### src/rtl/pool_sequencer.sv
// rtl/pool_sequencer.sv - hasher pool job sequencer (latch, flush, run, report)
//
// Purpose: each committed job is loaded into the pool, which is then held in
// reset for a fixed flush period and released to run. While running, the
// block counts completed hash rounds. It reports a hit or exhaustion of the
// nonce space through the ready line.
//
// Ports:
//   g_clk, g_reset      clock; asynchronous active-high reset
//   job_load_in         pulse: new job configuration committed
//   abort_in            level: host halt request
//   pool_success_in     pool hit flag, with pool_nonce_in
//   pool_reset_out      holds the pool in reset (active-high)
//   job_latch_out       one-cycle pulse loading job registers into the pool
//   result_nonce_out    captured winning nonce
//   ready_out           result available (hit or exhaustion)
//   exhausted_out       nonce space searched without a hit
//   busy_out            job in progress (LATCH/FLUSH/RUN)
//   round_count_out     rounds completed for the current job
module pool_sequencer #(
    parameter int NONCE_WIDTH  = 31,
    parameter int FLUSH_CYCLES = 4,
    parameter int ROUND_CYCLES = 67
) (
    input  logic                   g_clk,
    input  logic                   g_reset,
    input  logic                   job_load_in,
    input  logic                   abort_in,
    input  logic                   pool_success_in,
    input  logic [NONCE_WIDTH-1:0] pool_nonce_in,
    output logic                   pool_reset_out,
    output logic                   job_latch_out,
    output logic [NONCE_WIDTH-1:0] result_nonce_out,
    output logic                   ready_out,
    output logic                   exhausted_out,
    output logic                   busy_out,
    output logic [NONCE_WIDTH-1:0] round_count_out
);

    localparam int CYC_W = (ROUND_CYCLES > 1) ? $clog2(ROUND_CYCLES) : 1;
    // One extra value so a flush length of 1 still gets a 1-bit counter.
    localparam int FL_W  = $clog2(FLUSH_CYCLES + 1);

    localparam logic [CYC_W-1:0]       CYC_LAST  = CYC_W'(ROUND_CYCLES - 1);
    localparam logic [FL_W-1:0]        FL_LAST   = FL_W'(FLUSH_CYCLES - 1);
    localparam logic [NONCE_WIDTH-1:0] ROUND_MAX = '1;

    typedef enum logic [2:0] {
        S_IDLE,
        S_LATCH,
        S_FLUSH,
        S_RUN,
        S_FOUND,
        S_DONE
    } state_t;

    state_t                 state_q, state_d;
    logic [CYC_W-1:0]       cycle_q, cycle_d;
    logic [FL_W-1:0]        flush_q, flush_d;
    logic [NONCE_WIDTH-1:0] round_q, round_d;
    logic [NONCE_WIDTH-1:0] result_q, result_d;
    logic                   pool_reset_q, pool_reset_d;
    logic                   job_latch_q, job_latch_d;
    logic                   ready_q, ready_d;
    logic                   exhausted_q, exhausted_d;
    logic                   busy_q, busy_d;

    always_comb begin
        state_d  = state_q;
        cycle_d  = cycle_q;
        flush_d  = flush_q;
        round_d  = round_q;
        result_d = result_q;

        if (abort_in) begin
            // Abort wins over everything; held in IDLE it also blocks new jobs.
            state_d = S_IDLE;
        end else if (job_load_in) begin
            // A job load from any state (including mid-run) restarts cleanly.
            state_d  = S_LATCH;
            round_d  = '0;
            result_d = '0;
            cycle_d  = '0;
            flush_d  = '0;
        end else begin
            case (state_q)
                S_LATCH: begin
                    state_d = S_FLUSH;
                end
                S_FLUSH: begin
                    if (flush_q == FL_LAST) begin
                        state_d = S_RUN;
                        cycle_d = '0;
                    end else begin
                        flush_d = flush_q + FL_W'(1);
                    end
                end
                S_RUN: begin
                    if (pool_success_in) begin
                        // A hit beats exhaustion on the same cycle.
                        result_d = pool_nonce_in;
                        state_d  = S_FOUND;
                    end else if (cycle_q == CYC_LAST) begin
                        cycle_d = '0;
                        if (round_q == ROUND_MAX) begin
                            // Count saturates at all-ones rather than wrapping.
                            state_d = S_DONE;
                        end else begin
                            round_d = round_q + NONCE_WIDTH'(1);
                        end
                    end else begin
                        cycle_d = cycle_q + CYC_W'(1);
                    end
                end
                default: begin
                end
            endcase
        end

        // Outputs are registered and reflect the state being entered, so
        // they line up with the state for the whole cycle.
        pool_reset_d = (state_d != S_RUN);
        job_latch_d  = (state_d == S_LATCH);
        busy_d       = (state_d == S_LATCH) || (state_d == S_FLUSH) || (state_d == S_RUN);
        ready_d      = (state_d == S_FOUND) || (state_d == S_DONE);
        exhausted_d  = (state_d == S_DONE);
    end

    always_ff @(posedge g_clk or posedge g_reset) begin
        if (g_reset) begin
            state_q      <= S_IDLE;
            cycle_q      <= '0;
            flush_q      <= '0;
            round_q      <= '0;
            result_q     <= '0;
            pool_reset_q <= 1'b1;
            job_latch_q  <= 1'b0;
            ready_q      <= 1'b0;
            exhausted_q  <= 1'b0;
            busy_q       <= 1'b0;
        end else begin
            state_q      <= state_d;
            cycle_q      <= cycle_d;
            flush_q      <= flush_d;
            round_q      <= round_d;
            result_q     <= result_d;
            pool_reset_q <= pool_reset_d;
            job_latch_q  <= job_latch_d;
            ready_q      <= ready_d;
            exhausted_q  <= exhausted_d;
            busy_q       <= busy_d;
        end
    end

    assign pool_reset_out   = pool_reset_q;
    assign job_latch_out    = job_latch_q;
    assign result_nonce_out = result_q;
    assign ready_out        = ready_q;
    assign exhausted_out    = exhausted_q;
    assign busy_out         = busy_q;
    assign round_count_out  = round_q;

endmodule

### config.mk
export PLATFORM = ihp-sg13g2
export DESIGN_NAME = pool_sequencer
export DESIGN_NICKNAME = d
export VERILOG_FILES = /design/src/rtl/pool_sequencer.sv
export SDC_FILE = /design/constraint.sdc
export NUM_CORES = 1
export LEC_CHECK = 0
export BUFFER_PORTS_ARGS = -buffer_cell sg13g2_buf_2
export CORE_MARGIN = 24
export CORE_UTILIZATION = 45
export CTS_CLUSTER_SIZE = 5
export DETAILED_ROUTE_END_ITERATION = 6
export GPL_ROUTABILITY_DRIVEN = 0
export GPL_TIMING_DRIVEN = 0
export PLACE_DENSITY = 0.7
export SYNTH_ARGS = -nofsm -noshare
export SYNTH_HDL_FRONTEND = slang
export SYNTH_SLANG_ARGS = --single-unit
### constraint.sdc
create_clock -name g_clk -period 2.25 [get_ports g_clk]
set_input_delay 0.45 -clock g_clk [delete_from_list [all_inputs] [get_ports g_clk]]
set_output_delay 0.45 -clock g_clk [all_outputs]
set_load 0.005 [all_outputs]
## Yosys cells after proc, flatten, opt, wreduce, memory -nomap -nowiden

Index checks and enable logic that the tools add are counted.

| storage, ports and cells | value |
|---|---|
| flip-flop bits (word level) | 80 |
| input bits | 36 |
| output and inout bits | 67 |

| operators by class | value |
|---|---|
| $add $sub $neg | 3 |
| eq/ne operators | 17 |
| muxes and demuxes | 23 |
| bitwise logic cells | 1 |
| reduce and logical (&&, ||, !) cells | 12 |

Operators by type and width:

| kind | count |
|---|---|
| 2-to-1 mux 31 bit | 8 |
| adder 31 x 1 -> 31 bit, second input constant | 1 |
| equality test 31 bit, second input constant | 1 |
| 2-to-1 mux 7 bit | 4 |
| 2-to-1 mux 3 bit | 9 |
| equality test 3 x 2 -> 1 bit, second input constant | 5 |
| one-hot mux 7 bit (2 select lines) | 1 |
| one-hot mux 3 bit (3 select lines) | 1 |
| nonzero test 2 bit | 4 |
| adder 7 x 1 -> 7 bit, second input constant | 1 |
| equality test 7 bit, second input constant | 1 |
| equality test 3 x 1 -> 1 bit, second input constant | 2 |
| equality test 3 bit, second input constant | 2 |
| != test 2 bit, second input constant | 3 |
| != test 3 bit, second input constant | 2 |
| AND reduction 3 bit | 2 |
| AND reduction 5 bit | 1 |
| AND reduction 4 bit | 1 |
| adder 3 x 1 -> 3 bit, second input constant | 1 |
| logical OR 1 bit | 3 |
| != test 3 x 2 -> 1 bit, second input constant | 1 |
| nonzero test 3 bit | 1 |
| inverter 1 bit | 1 |

## Longest topological paths before layout

Gate-level depths: netlist of the first run.

| depth | value |
|---|---|
| depth after elaboration | 10 |
| mapped depth | 9 |
| mapped depth without buffers | 6 |

## Worst setup path after synthesis of the first run

OpenSTA, ideal clock, no wires.

| timing | value |
|---|---|
| kind | register to register |
| start point | register round_q[0], in the netlist round_count_out[0] |
| end point | register round_q[12], in the netlist round_count_out[12] |
| arrival time | 1.396 ns |
| data required time | 2.131 ns |
| path slack | 0.736 ns |
| stages on the path, launching flop included | 8 |
| buffers on the path | 1 |
| cells stage by stage | dfrbpq_1 -> nand4_1 -> nor4_2 -> nand4_1 -> and3_1 -> buf_8 -> a21o_1 -> a21o_1 |

| between the ends | value |
|---|---|
| longest elaborated chain between the ends | 6 |

Ends and longest elaborated chain:

| what | RTL line | RTL |
|---|---|---|
| start: declaration | 60 | `logic [NONCE_WIDTH-1:0] round_q, round_d;` |
| start signal: assignment | 145 | `round_q <= round_d;` |
| adder 31 x 1 -> 31 bit | 109 | `round_d = round_q + NONCE_WIDTH'(1);` |
| 2-to-1 mux 31 bit | 105 | `if (round_q == ROUND_MAX) begin` |
| 2-to-1 mux 31 bit | 103 | `end else if (cycle_q == CYC_LAST) begin` |
| 2-to-1 mux 31 bit | 99 | `if (pool_success_in) begin` |
| 2-to-1 mux 31 bit | 86 | `case (state_q)` |
| 2-to-1 mux 31 bit | 78 | `end else if (job_load_in) begin` |

Several ways; a longest one is shown, not always the timed one. The select of a mux whose other input is x is not followed.
A chain may end at the register's enable or synchronous reset.

## Worst setup path after layout of the first run

| timing | value |
|---|---|
| start point | register round_q[8], in the netlist round_count_out[8] |
| end point | register round_q[4], in the netlist round_count_out[4] |

| between the ends | value |
|---|---|
| longest elaborated chain between the ends | 3 |

Ends and longest elaborated chain:

| what | RTL line |
|---|---|
| equality test 31 bit | 105 |
| != test 2 bit (no line) | -- |
| AND reduction 5 bit (no line) | -- |

Every way passes these cells.

==> results.cfg, run 1 <==
[timing]
timing.hold.ws_ns = 0.271
fanout_violations = 1
fin_crit_ns = 2.08
skew_ns = 0.00899
final_hold_viol_count = 0
worst_pin_slew_ns = 0.379
finalSetupViolCount = 0
fmax_mhz = 480
period_share = 0.926
relSlewSlack = 0.849
slew_viol_final = 0
rsz0062_at_grt = false

[setup_path]
r2r_cells = 11
crit_fanout = 8
crit_chain = buf_1, nand4_1, nor4_2, nand4_1, and3_1, buf_8, buf_1, buf_16, buf_1, a21oi_1, o21ai_1
crit_path_start_kind = flip-flop
cpMostUsedCell = buf_1
critPathMaxStageDelay_ns = 0.24
end_kind = flip-flop
critical-path-slowest-cell = nand4_1
worstSetupPathType = flip-flop to flip-flop
rr_endpoint = round_count_out[4]
crit_path_start = round_count_out[8]
crit_arrival_ns = 2.29
r2r_start = round_count_out[8]
cp.required_ns = 2.45
r2r_slack_ns = 0.17

[drt]
first_pass_iters = 4
wl_per_cell_um = 26.7
ant_nets = 0
dr.first_iter.drc_count = 221
via_per_inst = 6.18
routed_wl_um = 15900
drc = 0
vias = 3673

[yosys]
avgSynthCellArea_um2 = 16.5
synth-seq-area-share = 0.547
ys_warn_count = 1
synth_fp_nets = 470
yosys.cell_count.top_type = dfrbpq_1
synthTopCellsByArea = dfrbpq_1, o21ai_1, a22oi_1, inv_1, nand3_1
netlist_top_cells_count = dfrbpq_1, inv_1, o21ai_1
syn_inst = 434
synthFlopType = dfrbpq_1
yosysUniqueCellTypes = 31
synth_top_area_share = 0.547
ys_ff_latch = 80
synth_area_um2 = 7170
synth_area_leader_cell = dfrbpq_1

[pwr]
seq_power_share = 0.661
powerDensity_nw_per_um2 = 334
power.leakage_nw = 451
vdd_drop_max_mv = 5.81
total_power_w = 0.00294
clock_power_share = 0.305
switching_share = 0.146
p_switching_w = 0.000428
p_int_w = 0.00251
p_comb_frac = 0.033

[hold_path]
hold_path.class = flip-flop to flip-flop
hold_path_end = flush_q[2]
holdPathStages = 2
holdCritStartpoint = flush_q[2]

[status]
status = finished, violations left
violations = max-fanout violations

[global_routing]
antenna_found_initial = 0
grt_pass1_vias = 3757
grt_usage = 0.0702
grt_pass1_wl_um = 24900
grt_start_max_net_pins = 17
grt_overflow = 0

[placed_design]
placedInstanceArea_um2 = 8300
dp_hpwl_um = 12400
io_buffers = 100

[clock_network]
cts_tree = built
clkLatencyLatePin_ns = 0.33
cts_max_path_buffers = 2
cts_buffers = 17
ctsRootBufferMaster = buf_4
cts_hold_buf = 0
cts-htree-levels = 4
clock_sinks = 80
clk_pin_slew_worst_paths_ns = 0.03

[cells_and_area]
fin_area_um2 = 8790
antenna_cells = 0
area_delta_synth_final_pct = 22.6
final_net_count = 632
drive_above_1_share = 0.226

[die]
initial_core_util = 0.471
die_h_um = 174
fp.dieArea_um2 = 30300
dieWidth_um = 174
nWellTaps = 0
core.rowCount = 32
core_area_um2 = 15200
ioPinCount = 103

[flow_run]
cap_violations = 0
sequential cells by signal (all words and copies together) (netlist names):
name	count
cycle_q	7
ready_out	1
result_nonce_out	31
flush_q	3
job_latch_out	1
pool_reset_out	1
exhausted_out	1
round_count_out	31
state_q	3
busy_out	1
placed cells by master, fill, tap and decap left out, types with 19 or more instances in the layout:
cell	n
buf_2	109
dfrbpq_1	80
inv_1	58
buf_1	54
o21ai_1	40
a22oi_1	33
nand2_1	29
nand3_1	29
nand4_1	20
a21o_1	20
nor2_1	19
logic make-up (layout without fill, tap and decap cells):
kind of cell | count (synthesis) | after routing | share of synthesized area
compound gates | 110 | 110 | 0.158
xor+xnor | 3 | 3 | 0.00608
buf+inv | 81 | 241 | 0.0790
flops | 80 | 80 | 0.547
mux | 1 | 1 | 0.00253
simple gates | 159 | 159 | 0.208
layer usage:
| metal | vias to the layer above | GRT usage | wire length, um |
|---|---|---|---|
| Metal1 | 1891 | - | - |
| Metal2 | 1712 | 0.162 | 7560 |
| Metal3 | 70 | 0.121 | 7920 |
| Metal4 | 0 | 0.00116 | 386 |
| Metal5 | - | 0 | 0 |
worst max-delay path by stage:
stage | end | slack, ns | cells after the start
3_5_place_dp | round_count_out[4] | -0.04 | 10
3_3_place_gp | result_nonce_out[21] | -0.38 | 2
6_report | round_count_out[4] | 0.17 | 11
2_1_floorplan | busy_out | 0.20 | 1
4_1_cts | round_count_out[9] | 0.009 | 12
5_1_grt | round_count_out[4] | 0.03 | 11
final cells by class:
class | instances | area, um2
fill | 811 | 6420
multi-input combinational | 273 | 2690
timing repair buffer | 143 | 1220
buffer | 23 | 250
clock buffer | 17 | 392
sequential | 80 | 3920
inverter | 58 | 316
stage by stage:
step | util | setup TNS (ns) | worst slack (ns) | cells
4_1_cts | 0.572 | 0 | 0.00864 | 584
3_5_place_dp | 0.546 | -0.186 | -0.0422 | 565
3_3_place_gp | 0.531 | -29.30 | -0.382 | 534
5_1_grt | 0.578 | 0 | 0.0280 | 594
2_1_floorplan | - | 0 | 0.204 | 434
6_report | 0.578 | 0 | 0.167 | 594
timing repair:
action | in CTS | in global routing
pin swaps | 0 | 4
endpoints found under the setup margin | 9 | 9
setup buffers | 2 | 10
gates resized for setup | 0 | 1
power by group through the flow:
stage | Combinational [W] | Clock (W) | Sequential [W]
2_1_floorplan | 0.0000465 | 0 | 0.00197
3_3_place_gp | 0.0000866 | 0 | 0.00197
3_5_place_dp | 0.0000982 | 0 | 0.00196
4_1_cts | 0.0000988 | 0.000916 | 0.00194
5_1_grt | 0.000109 | 0.000977 | 0.00194
6_report | 0.0000982 | 0.000897 | 0.00194
critical path, delay by kind of cell (launching register included):
| family | cells | cell delay (ns) |
|---|---|---|
| AO/OA/AOI/OAI | 2 | 0.19 |
| buffers and inverters | 5 | 0.75 |
| flip-flops | 1 | 0.20 |
| AND/OR/NAND/NOR | 4 | 0.84 |
Power figures use the tool's default switching activity.
==> inputs of run 2 (changes only) <==
--- a/config.mk
+++ b/config.mk
@@ -12,7 +12,7 @@
 export DETAILED_ROUTE_END_ITERATION = 6
 export GPL_ROUTABILITY_DRIVEN = 0
 export GPL_TIMING_DRIVEN = 0
-export PLACE_DENSITY = 0.7
+export PLACE_DENSITY_LB_ADDON = 0.1
 export SYNTH_ARGS = -nofsm -noshare
 export SYNTH_HDL_FRONTEND = slang
 export SYNTH_SLANG_ARGS = --single-unit
==> run 2 against run 1 <==
Against the previous run: flip-flop and latch count is the same; wire length fell by 0.57%; total power up 0.10%; first-iteration DRC count shrank 33%; combinational power is 0.7% lower; count of clock-buffer cells in the layout stayed put; critical endpoint is now round_count_out[3]; cell count decreased by 0.84%; the flow still finishes with violations (max-fanout violations).
==> results.cfg, run 2 (synthesis gave the netlist of run 1 again) <==
[cells_and_area]
utilization = 0.576
drive_above_1_share = 0.229
fillers = 838
register_area_um2 = 3920
final_net_count = 627
multi_input_area_um2 = 2690
final_common_cell = buf_2
area_delta_synth_final_pct = 22.2
antenna_cells = 0
final_cell_mix = buf_2, dfrbpq_1, inv_1, buf_1, o21ai_1
finalNonFillerCells = 589

[clock_network]
clock_sinks = 80
clkLatencyLatePin_ns = 0.34
cts-htree-levels = 4
cts_tree = built
ctsRootBufferMaster = buf_4
cts_max_path_buffers = 2
cts_hold_buf = 0
cts_buffers = 17
clk_pin_slew_worst_paths_ns = 0.03

[setup_path]
r2r_slack_ns = 0.19
worst-path-buf-inv = 7
cp.required_ns = 2.47
critical-path-slowest-cell = nand4_1
worstSetupPathType = flip-flop to flip-flop
crit_arrival_ns = 2.28
crit_chain = buf_1, nand4_1, nor4_2, buf_2, nand4_1, and3_1, buf_8, buf_1, buf_8, buf_1, a22oi_1, inv_1
critPathTopFamily = buffers and inverters
r2r_cells = 12
crit_fanout = 8
rr_endpoint = round_count_out[3]
end_kind = flip-flop
cpMostUsedCell = buf_1
r2r_start = round_count_out[8]
critPathMaxStageDelay_ns = 0.24
crit_path_start_kind = flip-flop

[die]
ioPinCount = 103
core.rowCount = 32
die_h_um = 174
fp.dieArea_um2 = 30300
dieWidth_um = 174
initial_core_util = 0.471
nWellTaps = 0
core_area_um2 = 15200

[timing]
skew_ns = 0.00661
finalSetupViolCount = 0
fanout_violations = 1
rsz0062_at_grt = false
slew_viol_final = 0
fmax_mhz = 485
relSlewSlack = 0.852
final_hold_viol_count = 0
period_share = 0.916
fin_crit_ns = 2.06
worst_pin_slew_ns = 0.371
setup_slack_ns = 0.189

[drt]
first_pass_iters = 4
via_per_inst = 6.05
ant_nets = 0
wl_per_cell_um = 26.8
vias = 3565
dr.first_iter.drc_count = 149
drc = 0
routed_wl_um = 15800

[pwr]
powerDensity_nw_per_um2 = 336
power.leakage_nw = 448
vdd_drop_max_mv = 7.24

[hold_path]
holdPathStages = 2
hold_path.class = flip-flop to flip-flop
holdCritStartpoint = flush_q[2]
hold_path_end = flush_q[2]

[placed_design]
dp_slack_ns = 0.00986
dp_hpwl_um = 12400
placed_cells = 565
io_buffers = 100

[global_routing]
grt_pass1_vias = 3603
antenna_found_initial = 0
grt_pass1_wl_um = 24400
grt_usage = 0.0699
grt_overflow = 0
grt_start_max_net_pins = 17

[flow_run]
cap_violations = 0

[status]
status = finished, violations left
violations = max-fanout violations
run 2: cell count changes in the layout (fill, tap and decap cells not counted), sizes merged:
cell,before,now
buf,183,178
run 2: area by class of cell:
type | count | area share
sequential | 80 | 0.448
multi-input combinational | 273 | 0.307
timing repair buffer | 138 | 0.136
clock buffer | 17 | 0.0448
inverter | 58 | 0.0361
buffer | 23 | 0.0286
run 2: how the worst max path moves through the flow:
stage                                  start                   to  slack [ns]  cells after the start
after floorplan                      g_reset             busy_out        0.20                      1
after global placement               g_reset   round_count_out[5]       -0.39                      2
after detailed placement  round_count_out[0]   round_count_out[4]        0.01                     10
after CTS                 round_count_out[8]  round_count_out[13]        0.03                     11
after global routing      round_count_out[8]  round_count_out[11]        0.02                     12
final                     round_count_out[8]   round_count_out[3]        0.19                     12
run 2: per-stage QoR:
step	area (um2)	TNS [ns]	hold WS [ns]	total power, W
2_1_floorplan	7170	0	0.251	0.00201
3_3_place_gp	8070	-30.14	0.264	0.00206
3_5_place_dp	8300	0	0.277	0.00206
4_1_cts	8710	0	0.274	0.00296
5_1_grt	8750	0	0.256	0.00303
6_report	8750	0	0.284	0.00294
run 2: tightest hold or removal path, cell delays in order (launching register included):
cell and delay, ns:
dfrbpq_1 0.18, o21ai_1 0.04, inv_1 0.03
run 2: routing by layer:
metal,up-vias,wire (um),track usage
Metal1,1890,-,-
Metal2,1616,7960,0.165
Metal3,59,7550,0.118
Metal4,0,258,0.00116
Metal5,-,0,0
run 2: timing repair:
item	in CTS	in global routing
pin swaps	0	2
setup buffers	2	5
gates resized for setup	0	1
setup endpoints to repair	1	9
run 2: power by group:
group / switching (W) / total [W] / internal [W]
sequential: 0.00000615 / 0.00194 / 0.00194
clock: 0.000366 / 0.000902 / 0.000535
combinational: 0.0000588 / 0.0000975 / 0.0000386
total: 0.000431 / 0.00294 / 0.00251
==> inputs of run 3 (changes only) <==
--- a/config.mk
+++ b/config.mk
@@ -5,9 +5,12 @@
 export SDC_FILE = /design/constraint.sdc
 export NUM_CORES = 1
 export LEC_CHECK = 0
+export ABC_AREA = 1
 export BUFFER_PORTS_ARGS = -buffer_cell sg13g2_buf_2
+export CELL_PAD_IN_SITES_DETAIL_PLACEMENT = 1
+export CELL_PAD_IN_SITES_GLOBAL_PLACEMENT = 1
 export CORE_MARGIN = 24
-export CORE_UTILIZATION = 45
+export CORE_UTILIZATION = 42
 export CTS_CLUSTER_SIZE = 5
 export DETAILED_ROUTE_END_ITERATION = 6
 export GPL_ROUTABILITY_DRIVEN = 0
==> run 3 against run 2 <==
Against the previous run: worst hold slack lost 0.0011 ns; count of clock-buffer cells in the layout unchanged; via count fell by 1.6%; sequential share of layout area decreased by 2.3 points; largest cell class unchanged; the run ends with max-fanout violations, negative setup slack unresolved; combinational power increased by 49%; area after synthesis is 2.6% lower; clock power about the same; sequential power increased by 2%; largest power group unchanged.
==> results.cfg, run 3 <==
[drt]
wl_metal4_um = 326
wl_per_cell_um = 26.9
ant_nets = 0
first_pass_iters = 4
dr.first_iter.drc_count = 168
vias = 3507
wl_metal2_um = 9230
routed_wl_um = 17100
via_per_inst = 5.53
metal3_length_um = 7510
drc = 0

[timing]
fin_crit_ns = 2.44
setup_slack_ns = -0.190
slew_viol_final = 0
skew_ns = 0.00832
period_share = 1.08
timing.hold.ws_ns = 0.283
finalSetupViolCount = 37
rsz0062_at_grt = true
fmax_mhz = 410
fanout_violations = 1
relSlewSlack = 0.878
worst_pin_slew_ns = 0.305
final_hold_viol_count = 0

[pwr]
p_int_w = 0.00256
power.leakage_nw = 416
total_power_w = 0.00303
vdd_drop_max_mv = 5.34
seq_power_share = 0.654
p_comb_frac = 0.048
switching_share = 0.154
clock_power_share = 0.298
p_switching_w = 0.000466
powerDensity_nw_per_um2 = 327

[yosys]
synth_top_area_share = 0.561
ys_ff_latch = 80
synth_area_leader_cell = dfrbpq_1
synthFlopType = dfrbpq_1
netlist_top_cells_count = dfrbpq_1, o21ai_1, inv_1
yosys.cell_count.top_type = dfrbpq_1
synth-seq-area-share = 0.561
syn_inst = 428
ys_warn_count = 1
synth_fp_nets = 464
synth_area_um2 = 6980
synthTopCellsByArea = dfrbpq_1, o21ai_1, nand2_1, inv_1, nand2_2
avgSynthCellArea_um2 = 16.3
yosysUniqueCellTypes = 25

[cells_and_area]
drive_above_1_share = 0.311
area_delta_synth_final_pct = 32.5
finalNonFillerCells = 634
final_cell_mix = buf_2, buf_1, dfrbpq_1, o21ai_1, inv_1
antenna_cells = 0
final_net_count = 672
utilization = 0.576
final_common_cell = buf_2
fillers = 1088

[die]
core_area_um2 = 16000
nWellTaps = 0
die_h_um = 177
core.rowCount = 33
fp.dieArea_um2 = 31300
dieWidth_um = 177
ioPinCount = 103
initial_core_util = 0.435

[setup_path]
crit_arrival_ns = 2.65
crit_chain = nand2_2, nor3_2, nand4_1, buf_2, nor3_2, nand4_1, nor3_2, nand4_1, buf_2, nor3_2, nand3_1, nor3_2, buf_2, nand3_1, nand2_1, nand2_2, nand2_2, nand2_2, nor3_2
r2r_slack_ns = -0.19
crit_fanout = 4
crit_path_start_kind = flip-flop
cpMostUsedCell = nor3_2
critical-path-slowest-cell = dfrbpq_2
end_kind = flip-flop
cp.required_ns = 2.46
worstSetupPathType = flip-flop to flip-flop
critPathMaxStageDelay_ns = 0.19

[placed_design]
placed_cells = 557
io_buffers = 102
dp_hpwl_um = 12300

[global_routing]
grt_overflow = 0
grt_usage = 0.0730
grt_pass1_wl_um = 25900
grt_pass1_vias = 3849
grt_start_max_net_pins = 17
antenna_found_initial = 0

[clock_network]
cts_tree = built
ctsRootBufferMaster = buf_4
clock_sinks = 80
clkLatencyLatePin_ns = 0.34
cts_buffers = 17
cts-htree-levels = 4
cts_hold_buf = 0
clk_pin_slew_worst_paths_ns = 0.03
cts_max_path_buffers = 2

[hold_path]
hold_path.class = flip-flop to flip-flop

[status]
violations = max-fanout violations, negative setup slack
status = finished, violations left

[flow_run]
cap_violations = 0
run 3: cell types whose count changed after synthesis, sizes merged, moves of 4 or more:
cell and change:
nand4 -13, nand2 +58, and2 -8, buf -10, nor3 -4, inv +14, a22oi -32, and3 -5
a21o -20, xnor2 +16, nor2 +7, o21ai +31, nand3 -23
run 3: final cells by class:
type,instances,area (um2),share of cell area
repair buffers,190,1830,0.197
clock buffers,17,392,0.0424
inverters,72,405,0.0437
flip-flops and latches,80,3930,0.424
multi-input cells,263,2510,0.271
plain buffers,12,191,0.0206
run 3: logic make-up (layout without fill, tap and decap cells):
| kind of cell | after synthesis | count (layout) | share of synthesized area |
|---|---|---|---|
| xor gates and xnor gates | 19 | 19 | 0.0395 |
| and+or+nand+nor | 157 | 157 | 0.201 |
| DFF | 80 | 80 | 0.561 |
| AOI/OAI and AO/OA | 87 | 87 | 0.114 |
| buffers and inverters | 85 | 291 | 0.0842 |
run 3: per-layer routing:
metal   global-route usage  up-vias  part of all wire
Metal1                   -     1834                 -
Metal4             0.00202        0             0.019
Metal5                   0        -                 0
Metal2               0.183     1625              0.54
Metal3               0.115       48              0.44
run 3: repair_timing:
item,in CTS,in global routing
endpoints found under the setup margin,37,37
setup buffers,68,16
resized for setup,32,12
pin swaps,10,12
run 3: worst max-delay path, delay by kind of cell (launching register included):
family / cells / cell delay [ns]
flops: 1 / 0.19
simple gates: 16 / 1.77
buf+inv: 3 / 0.37
run 3: path summary, 6_finish.rpt:
kind / startpoint / to / cells after the start
setup / recovery: round_count_out[0] / exhausted_out / 19
hold / removal: flush_q[2] / flush_q[2] / 1
setup reg to reg: round_count_out[0] / exhausted_out / 19
hold reg to reg: flush_q[2] / flush_q[2] / 1
max in group asynchronous: g_reset / exhausted_out / 5
min in group asynchronous: g_reset / state_q[1] / 3
run 3: through the flow:
| stage | cell area, um2 | setup TNS (ns) | worst slack (ns) |
|---|---|---|---|
| after CTS | 9170 | -8.74 | -0.262 |
| after global routing | 9250 | -16.75 | -0.480 |
| after floorplan | 7020 | -6.31 | -0.200 |
| after detailed placement | 8140 | -39.28 | -1.30 |
| final | 9250 | -5.83 | -0.190 |
| after global placement | 7950 | -61.63 | -0.795 |
run 3: power groups by stage:
stage	logic, W	registers (W)	clock network [W]
2_1_floorplan	0.0000672	0.00200	0
3_3_place_gp	0.000115	0.00201	0
3_5_place_dp	0.000128	0.00200	0
4_1_cts	0.000143	0.00198	0.000927
5_1_grt	0.000160	0.00198	0.000981
6_report	0.000145	0.00198	0.000902
